File: src/rtl/instr_fetch_unit_if.sv
// Fetch-side bus bundle: instruction memory read port, decode handshake,
// and the redirect/halt controls coming back from downstream.
interface instr_fetch_unit_if #(
    parameter int unsigned ADDR_W = 4,
    parameter int unsigned DATA_W = 8
);
    logic              imem_req;
    logic [ADDR_W-1:0] imem_addr;
    logic [DATA_W-1:0] imem_data;
    logic              ins_valid;
    logic [DATA_W-1:0] ins_data;
    logic [ADDR_W-1:0] ins_pc;
    logic              ins_ready;
    logic              redirect;
    logic [ADDR_W-1:0] redirect_pc;
    logic              halt;

    modport master (
        output imem_req, imem_addr, ins_valid, ins_data, ins_pc,
        input  imem_data, ins_ready, redirect, redirect_pc, halt
    );

    modport slave (
        input  imem_req, imem_addr, ins_valid, ins_data, ins_pc,
        output imem_data, ins_ready, redirect, redirect_pc, halt
    );
endinterface

File: src/rtl/instr_fetch_unit.sv
// Instruction fetch stage: owns the PC, reads ins_mem one request at a time,
// and queues PC-tagged instructions for decode with redirect/halt support.
module instr_fetch_unit #(
    parameter int unsigned ADDR_W = 4,
    parameter int unsigned DATA_W = 8,
    parameter int unsigned QDEPTH = 2
) (
    input logic                clk,
    input logic                reset,
    instr_fetch_unit_if.master bus
);
    localparam int unsigned CNT_W = $clog2(QDEPTH + 1);
    localparam int unsigned PTR_W = $clog2(QDEPTH);

    logic [ADDR_W-1:0] pc;
    logic [ADDR_W-1:0] tag;
    logic              inflight;
    logic [CNT_W-1:0]  count;
    logic [PTR_W-1:0]  rd_ptr;
    logic [PTR_W-1:0]  wr_ptr;
    logic [DATA_W-1:0] q_data [QDEPTH];
    logic [ADDR_W-1:0] q_pc   [QDEPTH];

    logic              pop;
    logic              push;
    logic              issue;
    logic [CNT_W:0]    occ;

    function automatic logic [PTR_W-1:0] next_ptr(input logic [PTR_W-1:0] p);
        if (p == PTR_W'(QDEPTH - 1)) return '0;
        return p + 1'b1;
    endfunction

    // Occupancy counts the slot reserved by the outstanding request, so the
    // queue can never be overrun by a response.
    always_comb begin
        pop   = (count != '0) & bus.ins_ready;
        push  = inflight & ~bus.redirect;
        occ   = {1'b0, count} + (CNT_W+1)'(inflight) - (CNT_W+1)'(pop);
        issue = ~reset & ~bus.halt & ~bus.redirect & (occ < (CNT_W+1)'(QDEPTH));
    end

    assign bus.imem_req  = issue;
    assign bus.imem_addr = pc;
    assign bus.ins_valid = (count != '0);
    assign bus.ins_data  = q_data[rd_ptr];
    assign bus.ins_pc    = q_pc[rd_ptr];

    always_ff @(posedge clk or posedge reset) begin
        if (reset) begin
            pc       <= '0;
            tag      <= '0;
            inflight <= 1'b0;
            count    <= '0;
            rd_ptr   <= '0;
            wr_ptr   <= '0;
            for (int unsigned i = 0; i < QDEPTH; i++) begin
                q_data[i] <= '0;
                q_pc[i]   <= '0;
            end
        end else if (bus.redirect) begin
            pc       <= bus.redirect_pc;
            inflight <= 1'b0;
            count    <= '0;
            rd_ptr   <= '0;
            wr_ptr   <= '0;
        end else begin
            inflight <= issue;
            if (issue) begin
                pc  <= pc + 1'b1;
                tag <= pc;
            end
            if (push) begin
                q_data[wr_ptr] <= bus.imem_data;
                q_pc[wr_ptr]   <= tag;
                wr_ptr         <= next_ptr(wr_ptr);
            end
            if (pop) rd_ptr <= next_ptr(rd_ptr);
            count <= count + CNT_W'(push) - CNT_W'(pop);
        end
    end

    a_no_push_when_full: assert property (
        @(posedge clk) disable iff (reset) !(push && count == CNT_W'(QDEPTH))
    );
endmodule
File: src/flat_wrapper.sv
// flat-port wrapper written by rule: the top's interface ports become plain ports
module instr_fetch_unit_flat 
#(
    parameter int unsigned ADDR_W = 4,
    parameter int unsigned DATA_W = 8,
    parameter int unsigned QDEPTH = 2
)
  (clk, reset, bus_imem_req, bus_imem_addr, bus_ins_valid, bus_ins_data, bus_ins_pc, bus_imem_data, bus_ins_ready, bus_redirect, bus_redirect_pc, bus_halt);
  instr_fetch_unit_if #(.ADDR_W(ADDR_W), .DATA_W(DATA_W)) bus_i ();
  input logic clk;
  input logic reset;
  output wire logic [$bits(bus_i.imem_req)-1:0] bus_imem_req;
  output wire logic [$bits(bus_i.imem_addr)-1:0] bus_imem_addr;
  output wire logic [$bits(bus_i.ins_valid)-1:0] bus_ins_valid;
  output wire logic [$bits(bus_i.ins_data)-1:0] bus_ins_data;
  output wire logic [$bits(bus_i.ins_pc)-1:0] bus_ins_pc;
  input wire logic [$bits(bus_i.imem_data)-1:0] bus_imem_data;
  input wire logic [$bits(bus_i.ins_ready)-1:0] bus_ins_ready;
  input wire logic [$bits(bus_i.redirect)-1:0] bus_redirect;
  input wire logic [$bits(bus_i.redirect_pc)-1:0] bus_redirect_pc;
  input wire logic [$bits(bus_i.halt)-1:0] bus_halt;
  assign bus_imem_req = bus_i.imem_req;
  assign bus_imem_addr = bus_i.imem_addr;
  assign bus_ins_valid = bus_i.ins_valid;
  assign bus_ins_data = bus_i.ins_data;
  assign bus_ins_pc = bus_i.ins_pc;
  assign bus_i.imem_data = bus_imem_data;
  assign bus_i.ins_ready = bus_ins_ready;
  assign bus_i.redirect = bus_redirect;
  assign bus_i.redirect_pc = bus_redirect_pc;
  assign bus_i.halt = bus_halt;
  instr_fetch_unit #(.ADDR_W(ADDR_W), .DATA_W(DATA_W), .QDEPTH(QDEPTH)) u_core (.clk(clk), .reset(reset), .bus(bus_i));
endmodule
File: config.mk
export PLATFORM = ihp-sg13g2
export DESIGN_NAME = instr_fetch_unit_flat
export DESIGN_NICKNAME = d
export VERILOG_FILES = /design/src/rtl/instr_fetch_unit_if.sv /design/src/rtl/instr_fetch_unit.sv /design/src/flat_wrapper.sv
export SDC_FILE = /design/constraint.sdc
export NUM_CORES = 1
export LEC_CHECK = 0
export BUFFER_PORTS_ARGS = -buffer_cell sg13g2_buf_1
export CAP_MARGIN = 20
export CORE_ASPECT_RATIO = 1.4
export CORE_MARGIN = 22
export CORE_UTILIZATION = 49
export DETAILED_ROUTE_END_ITERATION = 7
export PLACE_DENSITY = 0.8
export RECOVER_POWER = 50
export SETUP_SLACK_MARGIN = 0.02
export SYNTH_ARGS = -nofsm -noshare
export SYNTH_HDL_FRONTEND = slang
export SYNTH_SLANG_ARGS = --single-unit
File: constraint.sdc
create_clock -name clk -period 0.95 [get_ports clk]
set_input_delay 0.1425 -clock clk [delete_from_list [all_inputs] [get_ports clk]]
set_output_delay 0.1425 -clock clk [all_outputs]
set_load 0.005 [all_outputs]
# ---- Word level (Yosys, flattened, before mapping)
# Cells that the tools add are included.
dict set report totals {
  regBits 37
  latch_bits 0
  ram_bits 0
  rom_bits 0
  in_bits 17
  output_inout_bits 18
  word_cells 68
  memories 0
}
dict set report op_classes {
  n_addsub 7
  multipliers 0
  div_mod_pow 0
  magnitude_cmp 4
  n_eq_ne 0
  shift 0
  n_mux 30
  bitwise_logic 10
  reduce_logical 7
}
# op count
set op_table {}
lappend op_table {{8-bit two-way mux} 4}
lappend op_table {{4-bit two-way mux} 6}
lappend op_table {{16-bit bitwise mux} 1}
lappend op_table {{1-bit two-way mux} 15}
lappend op_table {{8-bit bitwise mux} 1}
lappend op_table {{8-bit demux with 1-bit select} 1}
lappend op_table {{2-bit nonzero test} 4}
lappend op_table {{1-bit bitwise AND} 5}
lappend op_table {{4-bit by 1-bit adder with 4-bit output (second input constant)} 1}
lappend op_table {{4-bit demux with 1-bit select} 1}
lappend op_table {{2-bit greater-or-equal comparator (second input constant)} 2}
lappend op_table {{1-bit NOT with 2-bit output} 2}
lappend op_table {{2-bit AND reduction} 2}
lappend op_table {{2-bit by 1-bit adder with 3-bit output} 1}
lappend op_table {{3-bit by 2-bit less-than comparator with 1-bit output (second input constant)} 1}
lappend op_table {{1-bit NOT} 3}
lappend op_table {{3-bit by 1-bit subtractor with 3-bit output} 1}
lappend op_table {{1-bit adder (second input constant)} 2}
lappend op_table {{2-bit by 1-bit adder with 2-bit output} 1}
lappend op_table {{2-bit by 1-bit less-than comparator with 1-bit output (second input constant)} 1}
lappend op_table {{2-bit two-way mux} 1}
lappend op_table {{2-bit by 1-bit subtractor with 2-bit output} 1}
lappend op_table {{1-bit logical AND} 1}

# ---- Depth between registers and ports, before layout
# Gate-level depths: netlist of the first run.
dict set report depth {
  ltp_word 7
  mapped_depth 5
  ltp_nobuf 4
}

# ---- Least setup slack after synthesis of the first run
# No wires, ideal clock.
dict set report synth_timing {
  path_kind {reg2reg}
  start {register u_core.inflight}
  end {register u_core.q_pc[4] (netlist bit)}
  setup_ns 0.122
  arrival_time_ns 0.834
  required_ns 0.828
  slack_ns -0.006
  stages_incl_launch_ff 5
  n_path_buf 1
  synth_period_minus_slack_ns 0.956
  path_cell_list {dfrbpq_1 > inv_1 > nor3_1 > buf_8 > mux2_1}
}
dict set report synth_between {
  elab_chain_len 2
}
# element line_no
set synth_lines {}
lappend synth_lines {{start: declaration} instr_fetch_unit.sv:17} ;# logic inflight;
lappend synth_lines {{start signal: assignment} instr_fetch_unit.sv:68} ;# inflight <= issue;
lappend synth_lines {{1-bit bitwise AND} instr_fetch_unit.sv:38} ;# push = inflight & ~bus.redirect;
lappend synth_lines {{2-bit AND reduction (no source line)} n/a}
lappend synth_lines {{end signal: indexed assignment} instr_fetch_unit.sv:75} ;# q_pc[wr_ptr] <= tag;
lappend synth_lines {{end: declaration} instr_fetch_unit.sv:22} ;# logic [ADDR_W-1:0] q_pc [QDEPTH];
# Every way passes these cells.
# A chain may end at the register's enable or synchronous reset.

# ---- Final worst setup path of the first run
dict set report layout_timing {
  start {register u_core.count[0]}
  end {output bus_imem_req}
}
dict set report layout_between {
  elab_chain_len 5
  word_cells_on_any_way 6
  cone_classes {add/sub (2); order compare (1); bitwise (2); reduce/logical (1)}
}
# element line_no
set layout_lines {}
lappend layout_lines {{start: declaration} instr_fetch_unit.sv:18} ;# logic [CNT_W-1:0] count;
lappend layout_lines {{start signal: assignment} instr_fetch_unit.sv:79} ;# count <= count + CNT_W'(push) - CNT_W'(pop);
lappend layout_lines {{branches (longest 2 deep; another with 2-bit by 1-bit adder with 3-bit output)} n/a}
lappend layout_lines {{3-bit by 1-bit subtractor with 3-bit output *} instr_fetch_unit.sv:39} ;# occ = {1'b0, count} + (CNT_W+1)'(inflight) - (CNT_W+1)'(pop);
lappend layout_lines {{3-bit by 2-bit less-than comparator with 1-bit output *} instr_fetch_unit.sv:40} ;# issue = ~reset & ~bus.halt & ~bus.redirect & (occ < (CNT_W+1)'(QDEPTH));
lappend layout_lines {{1-bit bitwise AND *} instr_fetch_unit.sv:40}
lappend layout_lines {{end: declaration} flat_wrapper.sv:12} ;# output wire logic [$bits(bus_i.imem_req)-1:0] bus_imem_req;
# Every way passes the cells marked *.

==> results of run 1 <==
[worst max path at each step]
stage / slack, ps / endpoint / startpoint / cells past startpoint
2_1_floorplan: 80 / u_core.tag[0] / u_core.count[0] / 4
3_3_place_gp: 40 / u_core.bus.imem_addr[1] / bus_redirect / 6
3_5_place_dp: 4 / u_core.bus.imem_addr[1] / bus_redirect / 6
4_1_cts: -40 / bus_imem_req / u_core.count[0] / 5
5_1_grt: -70 / bus_imem_req / u_core.count[0] / 5
6_report: -1 / bus_imem_req / u_core.count[0] / 5
[final cells by class]
cell class	instances	area, sq um
clock buffers	9	131
clock inverters	3	16.3
fillers	302	2350
inverters	5	29.0
multi-input cells	90	1240
flip-flops and latches	37	1820
repair buffers	62	519
[metrics by stage]
step / util [%] / hold WS [ps] / worst slack [ps] / power (mW) / setup TNS, ps
final: 61.5 / 119 / -1.17 / 3.82 / -1.17
after detailed placement: 57.2 / 311 / 3.85 / 3.14 / 0
after floorplan: - / 260 / 83.2 / 2.92 / 0
after global placement: 57.2 / 308 / 42.0 / 3.11 / 0
after CTS: 60.8 / 109 / -42.5 / 3.85 / -42.5
after global routing: 61.5 / 103 / -73.3 / 3.99 / -233
[repair_timing]
| item | 4_1_cts | 5_1_grt |
|---|---|---|
| cloned | 0 | 0 |
| setup endpoints to repair | 12 | 32 |
| setup buffers | 6 | 6 |
| pin swaps | 3 | 4 |
| hold endpoints to repair | 0 | 0 |
| resized for setup | 10 | 11 |
[logic make-up (layout without fill, tap and decap cells)]
family / count (synthesis) / count (layout) / synth area share [%]
compound gates: 11 / 11 / 3.47
buf+inv: 10 / 79 / 3.13
xor+xnor: 5 / 5 / 2.31
simple gates: 34 / 34 / 10.1
flops: 37 / 37 / 57.8
mux: 40 / 40 / 23.1
[where the power goes]
group          switching [mW]  internal [mW]  total [mW]
Clock                   0.342          0.356       0.698
Sequential              0.117           2.50        2.61
Combinational           0.183          0.330       0.514
[critical path, stage by stage (launching register included)]
cell and delay (ps):
dfrbpq_2 200, nor2b_2 90, o21ai_1 120, nand2_2 80, inv_2 30, buf_2 70
[flip-flops by register name, indices dropped and copies added (netlist names)]
name / cells
u_core.wr_ptr: 1
u_core.rd_ptr: 1
u_core.count: 2
u_core.q_pc: 8
u_core.tag: 4
u_core.bus.imem_addr: 4
u_core.inflight: 1
u_core.q_data: 16
[routing by layer]
metal	up-vias	track usage [%]	wire [um]
Metal4	0	0	56
Metal3	20	7.65	2290
Metal2	547	12.9	2810
Metal1	649	-	-
Metal5	-	0	0
[cell usage in the layout (no fill, tap or decap), drive strengths merged]
cell type / instances
nor2: 4
or4: 1
xnor2: 4
nand2b: 2
nor2b: 5
nand2: 7
nand3b: 2
a21oi: 4
a21o: 1
nor3: 2
o21ai: 6
dfrbpq: 37
mux2: 40
xor2: 1
nand4: 2
or2: 1
or3: 1
inv: 8
nand3: 7
buf: 71
==> flow_metrics.tcl, run 1 <==
set metrics [dict create \
    vdd_drop_max_mv 8.64 \
    synth_top_area_share_pct 57.8 \
    synth_fp_nets 154 \
    crit_type "flip-flop to primary output" \
    min_period_ps 951 \
    die-area_sq_um 15500 \
    total_leakage_power_nw 171 \
    min_path_cells 3 \
    wire_per_inst_um 25.0 \
    rr_startpoint "u_core.count[0]" \
    die_h_um 139 \
    antenna_found_initial 0 \
    synth_flop_cell "dfrbpq_1" \
    clock_sinks 37 \
    worst_slew_pin_slew_ps 224 \
    rsz0062_at_grt "true" \
    hold_class "input port to flip-flop" \
    maxSlewHeadroom_pct 91.1 \
    root_buffer "buf_4" \
    yosys.area.top_type "dfrbpq_1" \
    ys_seq_area_share_pct 57.8 \
    syn_inst 137 \
    timing.rr.end "u_core.bus.imem_addr[1]" \
    period_share_pct 100 \
    hold_violations 0 \
    cp_data_required_time_ps 810 \
    cts_max_path_buffers 2 \
    finClkSkew_ps 3.80 \
    syn_to_final_growth_pct 19.6 \
    synthTopCellsByCount "40 x mux2_1, 37 x dfrbpq_1, 7 x nand3_1, 6 x nand2_1, 6 x o21ai_1" \
    num_tap_cells 0 \
    diodes 0 \
    rows 24 \
    synth_most_common_cell "mux2_1" \
    drt_first_iter_violations 44 \
    drtPass1Iterations 4 \
    dp_hpwl_um 4130 \
    grt_max_degree 9 \
    max-cap-violations 0 \
    clkLatencyLatePin_ps 220 \
    min_from "bus_redirect_pc[3]" \
    hold_buffers 0 \
    cp_data_arrival_time_ps 810 \
    crit_path_start_kind "flip-flop" \
    grt_remaining_overflow 0 \
    dieWidth_um 112 \
    drtAntennaViolNets 0 \
    numCtsBuffers 9 \
    r2r_slack_ps 60 \
    ys_seq_elements 37 \
    core_area_sq_um 6100 \
    initial_utilization_pct 51.4 \
    stdcell_count 206 \
    finish.instance_area_sq_um 3750 \
    drive_gt1_share_pct 16.0 \
    gp_congestion 0.513 \
    wl_um 5160 \
    io_pins 35 \
    grt_pass1_wl_um 8330 \
    synth_area_leaders "dfrbpq_1 58%, mux2_1 23%, nand3_1 2.0%, xnor2_1 1.9%, o21ai_1 1.7%" \
    netlist_area_sq_um 3140 \
    outcome "finished, violations left" \
    portBuffers 34 \
    htreeDepth 3 \
    power_density_nw_per_um2 1020 \
    clkTransAtPathRegs_ps 40 \
    vias 1216 \
    final_nets 222 \
    slew_violations 0 \
    synthDistinctLibCells 25 \
    min_to "u_core.bus.imem_addr[3]" \
    ys.warnings.count 1 \
    reg2reg_depth 6 \
    syn_avg_cell_area_sq_um 22.9 \
    grt_pass1_vias 1296 \
    setup_viol 1 \
    cp_max_fo 4 \
    placed_cells 186 \
    drv_fanout 0 \
    drc_errors 0 \
    cts_tree "done" \
    grt_usage_pct 4.98 \
    critPathCaptureType "primary output" \
    failed_checks "negative setup slack" \
    place_area_sq_um 3490 \
    max_freq_ghz 1.05 \
    via_per_inst 5.90 \
    setup_ws_ps -1.17 \
]
Note: power is estimated with default switching activity, not from simulation.
==> run 2: changes to the inputs <==
--- a/config.mk
+++ b/config.mk
@@ -11,7 +11,7 @@
 export CORE_MARGIN = 22
 export CORE_UTILIZATION = 49
 export DETAILED_ROUTE_END_ITERATION = 7
-export PLACE_DENSITY = 0.8
+export PLACE_DENSITY_LB_ADDON = 0.25
 export RECOVER_POWER = 50
 export SETUP_SLACK_MARGIN = 0.02
 export SYNTH_ARGS = -nofsm -noshare
==> run 2 against run 1 <==
The run still ends with negative setup slack unresolved. Final area grew 0.29%. Final cell count shrank 1.5%. Routed wire length grew 5.4%. Register-to-register slack lost 20 ps. Core utilization grew 0.18 points. Worst setup slack lost 13 ps. Largest power group unchanged. Highest routed layer unchanged.
==> flow_metrics.tcl, run 2 (synthesized netlist as in run 1, its figures left out) <==
set metrics [dict create \
    outcome "finished, violations left" \
    grt_remaining_overflow 0 \
    final_common_cell "buf_1" \
    max-cap-violations 0 \
    tns_ps -14.5 \
    final_cell_mix "48 x buf_1, 40 x mux2_1, 35 x dfrbpq_1" \
    cp_max_fo 4 \
    failed_checks "negative setup slack" \
    wire_per_inst_um 26.8 \
    max_freq_ghz 1.04 \
    route.layer.metal2.wl_um 2950 \
    clkTransAtPathRegs_ps 40 \
    io_pins 35 \
    die_h_um 139 \
    crit_type "flip-flop to primary output" \
    maxSlewHeadroom_pct 91.0 \
    clkLatencyLatePin_ps 220 \
    power_density_nw_per_um2 1020 \
    vdd_drop_max_mv 5.07 \
    finClkSkew_ps 2.42 \
    crit_path_start_kind "flip-flop" \
    drtPass1Iterations 4 \
    slew_violations 0 \
    reg_top3 "u_core.q_data x16, u_core.q_pc x8" \
    cts_tree "done" \
    clock_sinks 37 \
    via_per_inst 6.03 \
    drt_first_iter_violations 62 \
    die-area_sq_um 15500 \
    drive_gt1_share_pct 14.8 \
    largest_reg_flops 16 \
    wl_metal4_um 244 \
    setup_viol 1 \
    hold_buffers 0 \
    grt_usage_pct 5.13 \
    setup_ws_ps -14.5 \
    power.total_mw 3.82 \
    min_period_ps 964 \
    initial_utilization_pct 51.4 \
    drv_fanout 0 \
    antenna_found_initial 0 \
    critPathCaptureType "primary output" \
    cp_data_required_time_ps 810 \
    rsz0062_at_grt "true" \
    dieWidth_um 112 \
    final_nets 219 \
    numCtsBuffers 9 \
    hold_ws_ps 124 \
    period_share_pct 102 \
    vias 1225 \
    dp_hpwl_um 4290 \
    htreeDepth 3 \
    total_leakage_power_nw 167 \
    metal3_length_um 2240 \
    cts_max_path_buffers 2 \
    diodes 0 \
    largest_register "u_core.q_data" \
    cp_data_arrival_time_ps 820 \
    portBuffers 34 \
    drtAntennaViolNets 0 \
    core_area_sq_um 6100 \
    drc_errors 0 \
    grt_pass1_vias 1299 \
    grt_pass1_wl_um 8450 \
    grt_max_degree 9 \
    gp_congestion 0.518 \
    hold_class "input port to flip-flop" \
    worst_slew_pin_slew_ps 226 \
    syn_to_final_growth_pct 20.0 \
    root_buffer "buf_4" \
    hold_violations 0 \
    rows 24 \
    wl_um 5440 \
    num_tap_cells 0 \
]
run 2: cell count changes in the layout (fill, tap and decap cells not counted), sizes merged:
| cell | before | now |
|---|---|---|
| buf | 71 | 68 |
run 2: repair_timing:
action / 4_1_cts / 5_1_grt
endpoints found under the setup margin: 10 / 33
pin swaps: 3 / 3
gates resized for setup: 10 / 9
setup buffers: 7 / 3
run 2: through the flow:
stage	utilization, %	area (sq um)	cells	setup slack (ps)
after floorplan	-	3140	137	83.2
after global placement	57.3	3490	183	45.3
after detailed placement	57.3	3490	183	-32.8
after CTS	61.3	3730	202	-44.2
after global routing	61.7	3760	203	-92.6
final	61.7	3760	203	-14.5
run 2: final cells by class:
class                      instances  area (sq um)
fill                             321          2340
sequential                        37          1820
multi-input combinational         90          1240
timing repair buffer              59           526
clock buffer                       9           131
inverter                           5          29.0
clock inverter                     3          16.3
run 2: routing by layer:
layer	track usage, %	vias up	part of all wire [%]
Metal4	0.307	0	4.5
Metal1	-	642	-
Metal5	0	-	0
Metal2	13.7	546	54
Metal3	7.32	37	41
run 2: worst max-delay path: stages (launching register included):
cell and delay (ps):
dfrbpq_2 190, nor2b_2 90, o21ai_1 130, nand2_2 80, inv_2 30, buf_2 70
run 2: worst paths after layout:
| kind | from | end | slack (ps) | depth (start not counted) |
|---|---|---|---|---|
| worst min-delay path | bus_imem_data[4] | u_core.q_data[4] | 120 | 2 |
| worst max register to register | u_core.count[0] | u_core.tag[1] | 40 | 6 |
| max in group asynchronous | reset | u_core.q_data[12] | 200 | 4 |
| min in group asynchronous | reset | u_core.count[0] | 230 | 2 |
| worst min register to register | u_core.q_data[4] | u_core.q_data[4] | 320 | 1 |
| worst max-delay path | u_core.count[0] | bus_imem_req | -10 | 5 |
run 2: report_power, final:
part           switching [mW]  total [mW]  internal [mW]
clock                   0.343       0.699          0.356
combinational           0.182       0.507          0.325
sequential              0.118        2.61           2.50
total                   0.643        3.82           3.18
==> run 3: changes to the inputs <==
--- a/config.mk
+++ b/config.mk
@@ -7,13 +7,13 @@
 export LEC_CHECK = 0
 export BUFFER_PORTS_ARGS = -buffer_cell sg13g2_buf_1
 export CAP_MARGIN = 20
-export CORE_ASPECT_RATIO = 1.4
 export CORE_MARGIN = 22
-export CORE_UTILIZATION = 49
+export CORE_UTILIZATION = 59
 export DETAILED_ROUTE_END_ITERATION = 7
 export PLACE_DENSITY_LB_ADDON = 0.25
 export RECOVER_POWER = 50
 export SETUP_SLACK_MARGIN = 0.02
+export SKIP_CTS_REPAIR_TIMING = 1
 export SYNTH_ARGS = -nofsm -noshare
 export SYNTH_HDL_FRONTEND = slang
 export SYNTH_SLANG_ARGS = --single-unit
==> constraint.sdc (replaced) <==
create_clock -name clk -period 1.2 [get_ports clk]
set_input_delay 0.18 -clock clk [delete_from_list [all_inputs] [get_ports clk]]
set_output_delay 0.18 -clock clk [all_outputs]
set_load 0.005 [all_outputs]
==> run 3 against run 2 <==
Combinational power shrank 25%. Worst setup slack better by 130 ps. Non-clock buffer count down 6. Global-route usage up 0.20 points. Largest power group unchanged. Core utilization rose by 7.9 points. Highest routed layer unchanged. The run now ends clean.
==> flow_metrics.tcl, run 3 (synthesized netlist as in run 1, its figures left out) <==
set metrics [dict create \
    outcome "finished, final reports clean" \
    cp_data_arrival_time_ps 900 \
    vias 1164 \
    max_freq_ghz 0.922 \
    core_area_sq_um 5210 \
    crit_slowest_cell "dfrbpq_1" \
    root_buffer "buf_4" \
    maxSlewHeadroom_pct 82.3 \
    busiest_layer "Metal2" \
    wl_metal4_um 65 \
    grt_pass1_vias 1255 \
    antenna_found_initial 0 \
    max_stage_delay_ps 270 \
    power_density_nw_per_um2 824 \
    hold_class "input port to flip-flop" \
    drtAntennaViolNets 0 \
    portBuffers 34 \
    reg_top3 "u_core.q_data x16, u_core.q_pc x8" \
    numCtsBuffers 9 \
    finish.instance_area_sq_um 3630 \
    crit_path_start_kind "flip-flop" \
    cp_data_required_time_ps 1020 \
    io_pins 35 \
    drv_fanout 0 \
    cts_tree "done" \
    htreeDepth 3 \
    diodes 0 \
    vdd_drop_max_mv 5.73 \
    hold_violations 0 \
    grt_usage_pct 5.33 \
    period_share_pct 90.4 \
    final_common_cell "buf_1" \
    metal4_usage_pct 0 \
    grt_pass1_wl_um 8060 \
    dieWidth_um 117 \
    wire_per_inst_um 25.5 \
    wl_um 5020 \
    drive_gt1_share_pct 9.64 \
    max-cap-violations 0 \
    drt_first_iter_violations 42 \
    min_period_ps 1080 \
    crit_type "flip-flop to primary output" \
    largest_register "u_core.q_data" \
    die-area_sq_um 13700 \
    drc_errors 0 \
    syn_to_final_growth_pct 15.6 \
    rsz0062_at_grt "false" \
    route.layer.metal2.wl_um 2810 \
    rows 19 \
    grt_max_degree 9 \
    worst_slew_pin_slew_ps 444 \
    largest_reg_flops 16 \
    clock_sinks 37 \
    cts_max_path_buffers 2 \
    final_cell_mix "49 x buf_1, 40 x mux2_1, 36 x dfrbpq_1" \
    metal3_length_um 2140 \
    setup_viol 0 \
    clkLatencyLatePin_ps 210 \
    fin_util_pct 69.6 \
    drtPass1Iterations 4 \
    grt_remaining_overflow 0 \
    total_leakage_power_nw 124 \
    num_tap_cells 0 \
    grt_use_metal2_pct 14.7 \
    fillCellCount 219 \
    place_area_sq_um 3470 \
    use_metal3_pct 7.55 \
    die_h_um 117 \
    crit_chain "buf_2 -> mux2_1 -> buf_1" \
    slew_violations 0 \
    via_per_inst 5.91 \
    finClkSkew_ps 3.30 \
    cp_max_fo 6 \
    dp_hpwl_um 4060 \
    gp_congestion 0.520 \
    final_nets 213 \
    initial_utilization_pct 60.2 \
    critPathCaptureType "primary output" \
    clkTransAtPathRegs_ps 40 \
]
## run 3: worst max-delay path, delay by kind of cell (launching register included)
kind | cells | cell delay [ps]
flops | 1 | 270
buf+inv | 2 | 250
mux | 1 | 170
## run 3: area by class of cell
class | instances | area (sq um) | area share (%)
Inverter | 5 | 27.2 | 0.751
Clock buffer | 9 | 131 | 3.60
Clock inverter | 3 | 16.3 | 0.450
Timing Repair Buffer | 53 | 406 | 11.2
Multi-Input combinational cell | 90 | 1230 | 33.9
Sequential cell | 37 | 1810 | 50.1
## run 3: per-stage QoR
stage / instances / power (mW) / hold slack (ps) / setup WS [ps] / setup TNS (ps)
6_report: 197 / 2.99 / 157 / 116 / 0
2_1_floorplan: 137 / 2.31 / 297 / 169 / 0
4_1_cts: 195 / 3.01 / 153 / -1.76 / -1.76
3_5_place_dp: 183 / 2.48 / 309 / 39.9 / 0
3_3_place_gp: 183 / 2.46 / 308 / 80.6 / 0
5_1_grt: 197 / 3.10 / 153 / 33.3 / 0
## run 3: layer usage
| layer | vias to the layer above | part of all wire (%) |
|---|---|---|
| Metal4 | 0 | 1.3 |
| Metal1 | 626 | - |
| Metal5 | - | 0 |
| Metal2 | 525 | 56 |
| Metal3 | 13 | 43 |
## run 3: power breakdown
| part | switching, mW | internal (mW) |
|---|---|---|
| registers | 0.0930 | 1.98 |
| clock network | 0.252 | 0.282 |
| logic | 0.139 | 0.243 |
| total | 0.485 | 2.50 |
## run 3: worst paths after layout
| check | slack, ps | startpoint | end | cells after the start |
|---|---|---|---|---|
| max | 120 | u_core.rd_ptr | bus_ins_data[5] | 3 |
| min reg2reg | 320 | u_core.q_pc[4] | u_core.q_pc[4] | 1 |
| min | 160 | bus_redirect_pc[0] | u_core.bus.imem_addr[0] | 3 |
| max reg2reg | 130 | u_core.wr_ptr | u_core.q_data[4] | 3 |
| min in group asynchronous | 300 | reset | u_core.tag[1] | 2 |
| max in group asynchronous | 450 | reset | u_core.q_data[13] | 4 |
